File: config.mk
export PLATFORM = asap7
export DESIGN_NAME = backtrack_ctrl_flat
export DESIGN_NICKNAME = d
export VERILOG_FILES = /design/src/rtl/sat_pkg.sv /design/src/rtl/backtrack_ctrl_if.sv /design/src/rtl/backtrack_ctrl_push_arb.sv /design/src/rtl/backtrack_ctrl.sv /design/src/flat_wrapper.sv
export SDC_FILE = /design/constraint.sdc
export NUM_CORES = 1
export LEC_CHECK = 0
export BUFFER_PORTS_ARGS = -buffer_cell BUFx3_ASAP7_75t_R
export CAP_MARGIN = 10
export CORE_AREA = 0.8 0.8 8 8.2
export CORNER = BC
export CTS_BUF_LIST = BUFx4_ASAP7_75t_R BUFx8_ASAP7_75t_R BUFx16f_ASAP7_75t_R
export DETAILED_ROUTE_END_ITERATION = 10
export DIE_AREA = 0 0 8.8 9
export MAX_ROUTING_LAYER = M5
export PLACE_DENSITY = 0.8
export SETUP_SLACK_MARGIN = 30.0
export SYNTH_ARGS = -nofsm -noshare
export SYNTH_HDL_FRONTEND = slang
export SYNTH_HIERARCHICAL = 1
export SYNTH_MINIMUM_KEEP_SIZE = 0
export SYNTH_SLANG_ARGS = --single-unit
File: constraint.sdc
# times in ps, capacitances in fF
create_clock -name clock -period 210 [get_ports clock]
set_clock_uncertainty 5 [all_clocks]
set_input_delay 10.5 -clock clock [delete_from_list [all_inputs] [get_ports clock]]
set_output_delay 10.5 -clock clock [all_outputs]
set_load 2 [all_outputs]
File: src/rtl/sat_pkg.sv
// Shared DPLL types: trail entry layout, entry-type encodings and the backtrack FSM states.
package sat_pkg;

  localparam int unsigned DEFAULT_VARIABLE_INDEXES = 8;

  localparam logic TYPE_DECIDE = 1'b0;
  localparam logic TYPE_FORCED = 1'b1;

  // Sized at the default index width; parameterised users carry their own fields.
  typedef struct packed {
    logic                                etype;
    logic                                val;
    logic [DEFAULT_VARIABLE_INDEXES-1:0] vidx;
  } trail_entry_t;

  typedef enum logic [2:0] {
    IDLE,
    POP,
    EMIT,
    FLIP,
    DONE,
    UNSAT
  } bt_state_t;

endpackage

File: src/rtl/backtrack_ctrl_if.sv
// Trace-stack port: push/pop controls from the controller, top-of-stack and status from the stack.
interface backtrack_ctrl_if #(
    parameter int unsigned VARIABLE_INDEXES = 8
);
    logic                        stk_push;
    logic                        stk_pop;
    logic                        stk_type_in;
    logic                        stk_val_in;
    logic [VARIABLE_INDEXES-1:0] stk_var_in;
    logic                        stk_type_out;
    logic                        stk_val_out;
    logic [VARIABLE_INDEXES-1:0] stk_var_out;
    logic                        stk_empty;
    logic                        stk_full;

    modport master (
        output stk_push, stk_pop, stk_type_in, stk_val_in, stk_var_in,
        input  stk_type_out, stk_val_out, stk_var_out, stk_empty, stk_full
    );

    modport slave (
        input  stk_push, stk_pop, stk_type_in, stk_val_in, stk_var_in,
        output stk_type_out, stk_val_out, stk_var_out, stk_empty, stk_full
    );
endinterface

File: src/rtl/backtrack_ctrl_push_arb.sv
// Two-requester fixed-priority push mux: the high requester always wins, readys follow enable/full.
module push_arb #(
    parameter int unsigned DATA_W = 9
) (
    input  logic              enable,
    input  logic              full,
    input  logic              hi_req,
    input  logic [DATA_W-1:0] hi_data,
    input  logic              lo_req,
    input  logic [DATA_W-1:0] lo_data,
    output logic              hi_ready,
    output logic              lo_ready,
    output logic              push,
    output logic              push_hi,
    output logic [DATA_W-1:0] push_data
);

    always_comb begin
        hi_ready  = enable & ~full;
        lo_ready  = enable & ~full & ~hi_req;
        push_hi   = hi_req & hi_ready;
        push      = push_hi | (lo_req & lo_ready);
        push_data = '0;
        if (push_hi)
            push_data = hi_data;
        else if (push)
            push_data = lo_data;
    end

endmodule

File: src/rtl/backtrack_ctrl.sv
// DPLL trace-stack sequencer: arbitrates decision/implication pushes and runs chronological backtracking.
module backtrack_ctrl
    import sat_pkg::*;
#(
    parameter int unsigned VARIABLE_INDEXES = DEFAULT_VARIABLE_INDEXES,
    parameter int unsigned NUM_VARIABLE     = 128
) (
    input  logic                            clock,
    input  logic                            reset,
    input  logic                            imp_push,
    input  logic                            imp_val,
    input  logic [VARIABLE_INDEXES-1:0]     imp_var,
    output logic                            imp_ready,
    input  logic                            dec_push,
    input  logic                            dec_val,
    input  logic [VARIABLE_INDEXES-1:0]     dec_var,
    output logic                            dec_ready,
    input  logic                            conflict,
    output logic                            unassign_valid,
    output logic [VARIABLE_INDEXES-1:0]     unassign_var,
    input  logic                            unassign_ready,
    output logic                            assign_valid,
    output logic [VARIABLE_INDEXES-1:0]     assign_var,
    output logic                            assign_val,
    output logic                            bt_busy,
    output logic                            bt_done,
    output logic                            bt_unsat,
    output logic [$clog2(NUM_VARIABLE):0]   bt_popped,
    backtrack_ctrl_if.master                stk
);

    localparam int unsigned POP_W  = $clog2(NUM_VARIABLE) + 1;
    localparam int unsigned DATA_W = VARIABLE_INDEXES + 1;

    bt_state_t                   state;
    logic                        held_val;
    logic [VARIABLE_INDEXES-1:0] held_var;

    logic              arb_push;
    logic              arb_hi;
    logic [DATA_W-1:0] arb_data;

    push_arb #(
        .DATA_W(DATA_W)
    ) u_push_arb (
        .enable   ((state == IDLE) & ~conflict),
        .full     (stk.stk_full),
        .hi_req   (imp_push),
        .hi_data  ({imp_val, imp_var}),
        .lo_req   (dec_push),
        .lo_data  ({dec_val, dec_var}),
        .hi_ready (imp_ready),
        .lo_ready (dec_ready),
        .push     (arb_push),
        .push_hi  (arb_hi),
        .push_data(arb_data)
    );

    // FLIP re-pushes the held decision; in every other state the arbiter owns the push port.
    always_comb begin
        stk.stk_push    = arb_push;
        stk.stk_type_in = arb_hi ? TYPE_FORCED : TYPE_DECIDE;
        stk.stk_val_in  = arb_data[DATA_W-1];
        stk.stk_var_in  = arb_data[VARIABLE_INDEXES-1:0];
        if (state == FLIP) begin
            stk.stk_push    = 1'b1;
            stk.stk_type_in = TYPE_FORCED;
            stk.stk_val_in  = ~held_val;
            stk.stk_var_in  = held_var;
        end
        stk.stk_pop = (state == POP) & ~stk.stk_empty;
    end

    always_comb begin
        unassign_var = unassign_valid ? held_var : '0;
        assign_var   = assign_valid ? held_var : '0;
        assign_val   = assign_valid & ~held_val;
    end

    always_ff @(posedge clock) begin
        if (reset) begin
            state          <= IDLE;
            held_val       <= 1'b0;
            held_var       <= '0;
            bt_popped      <= '0;
            unassign_valid <= 1'b0;
            assign_valid   <= 1'b0;
            bt_busy        <= 1'b0;
            bt_done        <= 1'b0;
            bt_unsat       <= 1'b0;
        end else begin
            case (state)
                IDLE: begin
                    if (conflict) begin
                        state     <= POP;
                        bt_popped <= '0;
                        bt_busy   <= 1'b1;
                    end
                end
                POP: begin
                    if (stk.stk_empty) begin
                        state    <= UNSAT;
                        bt_busy  <= 1'b0;
                        bt_unsat <= 1'b1;
                    end else begin
                        held_val  <= stk.stk_val_out;
                        held_var  <= stk.stk_var_out;
                        bt_popped <= bt_popped + POP_W'(1);
                        if (stk.stk_type_out == TYPE_FORCED) begin
                            state          <= EMIT;
                            unassign_valid <= 1'b1;
                        end else begin
                            state        <= FLIP;
                            assign_valid <= 1'b1;
                        end
                    end
                end
                EMIT: begin
                    if (unassign_ready) begin
                        state          <= POP;
                        unassign_valid <= 1'b0;
                    end
                end
                FLIP: begin
                    state        <= DONE;
                    assign_valid <= 1'b0;
                    bt_done      <= 1'b1;
                end
                DONE: begin
                    state   <= IDLE;
                    bt_done <= 1'b0;
                    bt_busy <= 1'b0;
                end
                default: begin
                    state <= UNSAT;
                end
            endcase
        end
    end

endmodule
File: src/flat_wrapper.sv
// flat-port wrapper written by rule: the top's interface ports become plain ports
module backtrack_ctrl_flat import sat_pkg::*;
#(
    parameter int unsigned VARIABLE_INDEXES = DEFAULT_VARIABLE_INDEXES,
    parameter int unsigned NUM_VARIABLE     = 128
)
  (clock, reset, imp_push, imp_val, imp_var, imp_ready, dec_push, dec_val, dec_var, dec_ready, conflict, unassign_valid, unassign_var, unassign_ready, assign_valid, assign_var, assign_val, bt_busy, bt_done, bt_unsat, bt_popped, stk_stk_push, stk_stk_pop, stk_stk_type_in, stk_stk_val_in, stk_stk_var_in, stk_stk_type_out, stk_stk_val_out, stk_stk_var_out, stk_stk_empty, stk_stk_full);
  backtrack_ctrl_if #(.VARIABLE_INDEXES(VARIABLE_INDEXES)) stk_i ();
  input  logic clock;
  input  logic reset;
  input  logic imp_push;
  input  logic imp_val;
  input  logic [VARIABLE_INDEXES-1:0] imp_var;
  output logic imp_ready;
  input  logic dec_push;
  input  logic dec_val;
  input  logic [VARIABLE_INDEXES-1:0] dec_var;
  output logic dec_ready;
  input  logic conflict;
  output logic unassign_valid;
  output logic [VARIABLE_INDEXES-1:0] unassign_var;
  input  logic unassign_ready;
  output logic assign_valid;
  output logic [VARIABLE_INDEXES-1:0] assign_var;
  output logic assign_val;
  output logic bt_busy;
  output logic bt_done;
  output logic bt_unsat;
  output logic [$clog2(NUM_VARIABLE):0] bt_popped;
  output wire logic [$bits(stk_i.stk_push)-1:0] stk_stk_push;
  output wire logic [$bits(stk_i.stk_pop)-1:0] stk_stk_pop;
  output wire logic [$bits(stk_i.stk_type_in)-1:0] stk_stk_type_in;
  output wire logic [$bits(stk_i.stk_val_in)-1:0] stk_stk_val_in;
  output wire logic [$bits(stk_i.stk_var_in)-1:0] stk_stk_var_in;
  input wire logic [$bits(stk_i.stk_type_out)-1:0] stk_stk_type_out;
  input wire logic [$bits(stk_i.stk_val_out)-1:0] stk_stk_val_out;
  input wire logic [$bits(stk_i.stk_var_out)-1:0] stk_stk_var_out;
  input wire logic [$bits(stk_i.stk_empty)-1:0] stk_stk_empty;
  input wire logic [$bits(stk_i.stk_full)-1:0] stk_stk_full;
  assign stk_stk_push = stk_i.stk_push;
  assign stk_stk_pop = stk_i.stk_pop;
  assign stk_stk_type_in = stk_i.stk_type_in;
  assign stk_stk_val_in = stk_i.stk_val_in;
  assign stk_stk_var_in = stk_i.stk_var_in;
  assign stk_i.stk_type_out = stk_stk_type_out;
  assign stk_i.stk_val_out = stk_stk_val_out;
  assign stk_i.stk_var_out = stk_stk_var_out;
  assign stk_i.stk_empty = stk_stk_empty;
  assign stk_i.stk_full = stk_stk_full;
  backtrack_ctrl #(.VARIABLE_INDEXES(VARIABLE_INDEXES), .NUM_VARIABLE(NUM_VARIABLE)) u_core (.clock(clock), .reset(reset), .imp_push(imp_push), .imp_val(imp_val), .imp_var(imp_var), .imp_ready(imp_ready), .dec_push(dec_push), .dec_val(dec_val), .dec_var(dec_var), .dec_ready(dec_ready), .conflict(conflict), .unassign_valid(unassign_valid), .unassign_var(unassign_var), .unassign_ready(unassign_ready), .assign_valid(assign_valid), .assign_var(assign_var), .assign_val(assign_val), .bt_busy(bt_busy), .bt_done(bt_done), .bt_unsat(bt_unsat), .bt_popped(bt_popped), .stk(stk_i));
endmodule
==> metrics <==
# port buffers 79; CP required 195 ps; most frequent cells in the layout BUFx3 (92), NOR2x1 (28), BUFx2 (26); RSZ-0062 raised after global routing true; DP HPWL 435.2 um; Max IR drop VDD 5141 uV; synth-to-layout area growth 48.20%; via count 2411; number of routed nets with antenna violations 0; Synth top area share 0.2939; M2 wire length 206 um; M3 Wirelength 324 um; worst setup path endpoint stk_stk_push; relative slew slack 0.7253; crit share post-route 1.006; YS warnings 34; Core ar. 52.36 um2; Final nets 373; Final WS setup -1.181 ps; Initial Util 0.4737; DR WL/cell 1.618 um; # Max-Cap Violations 0; async set-reset flop share out of synthesis 0; post-synthesis cell type count 32; Seq cells post-synth 25; Clock Latency Late Sink 40 ps; outcome complete, but fails checks; DP Worst Slack 26.84 ps; n_diodes 0; Initial DRC Count 53; worst r2r src u_core/state[2]; final hold violations 0; largest net degree at the start of global routing 22; reg2reg end u_core/bt_popped[6]; CP max FO 6; commonest non-fill, non-tap cell in the layout BUFx3; standard-cell rows 27; Total Wirelength 631 um; CP Launch Point u_core/state[0]; DRC errors left 0; Synth Cell Area 24.80 um2; TritonCTS clock tree done; Design Power 471.8 uW; Max Transition Viols Final 0; syn_nets 257; HP Class primary input to flop; Setup crit end kind primary output; share of cells above drive strength 1 0.5536; cell count after synthesis 221; clock sinks 25; first-pass GRT wire length 945 um; average cell area after synthesis 0.1122 um2; Worst Max-Slew Pin Slew 87.91 ps; largest cells by area after synthesis DFFHQNx1 (29%), NOR2x1 (10%), AO21x1 (7.8%), OA211x2 (6.1%), AND3x1 (5.6%); failing checks negative setup slack; htree depth 1; minimum clock period 211.2 ps; Crit Path Class flop to primary output; IO Count 80; Leakage 26.57 nW; clock-pin transition on the worst setup and hold timing paths 20 ps; Die H 9 um; r2r setup slk 26 ps; clock buffer depth 2; uppermost routed layer M5; routability congestion estimate 0.6159; setup TNS -1.181 ps; cell taking the most area after synthesis DFFHQNx1; gr usage total 0.1207; Seq/Total Area, Yosys 0.2939; DIE AREA 79.20 um2; M4 WL post-DR 57 um; grt ovf 0; vias in the first global route 2132; R2R cell count 7; ys flop type DFFHQNx1; drt pass-1 iters 3; Die X 8.800 um; Via density 6.182; Critical Path Source Type flop; PD cells 12840 mW/mm2; Achievable Freq 4735 MHz; Root Buffer BUFx4; WP data arrival 196 ps; CTS buffer count 3; final setup violation count 1
-- state kept, by name, summed over array words and instances, names as in the netlist --
register / count
u_core/assign_valid: 1
u_core/bt_busy: 1
u_core/bt_done: 1
u_core/bt_popped: 8
u_core/bt_unsat: 1
u_core/held_val: 1
u_core/held_var: 8
u_core/state: 3
u_core/unassign_valid: 1
-- kinds of logic (layout without fill, tap and decap cells) --
group	after synthesis	count (layout)	synth area share
and+or+nand+nor	91	92	0.3369
AOI/OAI and AO/OA	59	59	0.2475
buffers and inverters	45	159	0.1146
DFF	25	25	0.2939
xor gates and xnor gates	1	1	0.007055
-- power breakdown --
group / switching, mW / total, mW / internal (mW)
registers: 0.0148 / 0.209 / 0.194
clock network: 0.0553 / 0.101 / 0.0458
logic: 0.0697 / 0.162 / 0.0924
-- through the flow --
| step | instance area (um2) | utilization | std cells | hold WS (ps) |
|---|---|---|---|---|
| after floorplan | 24.86 | - | 221 | 11.85 |
| after global placement | 32.40 | 0.6188 | 345 | 21.31 |
| after detailed placement | 32.40 | 0.6188 | 345 | 21.12 |
| after CTS | 35.50 | 0.6781 | 382 | 0.1797 |
| after global routing | 36.76 | 0.7020 | 390 | 0.02424 |
| final | 36.76 | 0.7020 | 390 | 1.572 |
-- worst max-delay path, stage by stage (launching register included) --
cell and delay (ps):
DFFHQNx1 44, BUFx6f 16, AND4x2 30, AND2x4 18, OA21x2 17, INVx2 5, NAND2x1 8, BUFx3 15
-- worst min path at each step --
stage	slack, ps	end	startpoint	cells past startpoint
after global routing	0.02	u_core/held_val	stk_stk_val_out	3
final	2	u_core/held_val	stk_stk_val_out	3
after global placement	21	u_core/bt_popped[2]	reset	2
after floorplan	12	u_core/bt_busy	stk_stk_empty	2
after CTS	0.2	u_core/held_val	stk_stk_val_out	3
after detailed placement	21	u_core/bt_popped[2]	reset	2
-- cell type report --
cell class,count,area (um2)
repair buffers,126,11.05
multi-input cells,152,14.99
fillers,289,15.60
well taps,54,1.575
flip-flops and latches,25,7.319
inverters,29,1.414
clock buffers,4,0.4082
-- synthesized netlist by cell type (2+ instances only) --
master     n
AO21x1    22
OAI21x1    5
AND2x2    11
DFFHQNx1  25
NOR2x1    29
OR4x1      3
BUFx2     12
AND3x1    16
OR3x1      6
OA211x2   13
OR2x2      4
OA21x2    13
BUFx6f     2
AO32x1     2
INVx2      2
AND4x1     2
NAND2x1   13
INVx1     26
AOI21x1    2
-- layer usage --
layer,global-route usage,vias up
M7,-,-
M6,-,0
M5,0.02910,0
M4,0.02973,56
M3,0.1993,161
M2,0.1909,1227
M1,-,967
-- timing repair --
action                                 CTS  global route
setup endpoints to repair               14            16
endpoints found under the hold margin   21             0
gates cloned                             0             1
hold buffers                            26             0
resized for setup                        5            20
pin swaps                                2             4
setup buffers                            7             7
No activity file was read; power rests on OpenSTA's default activity.
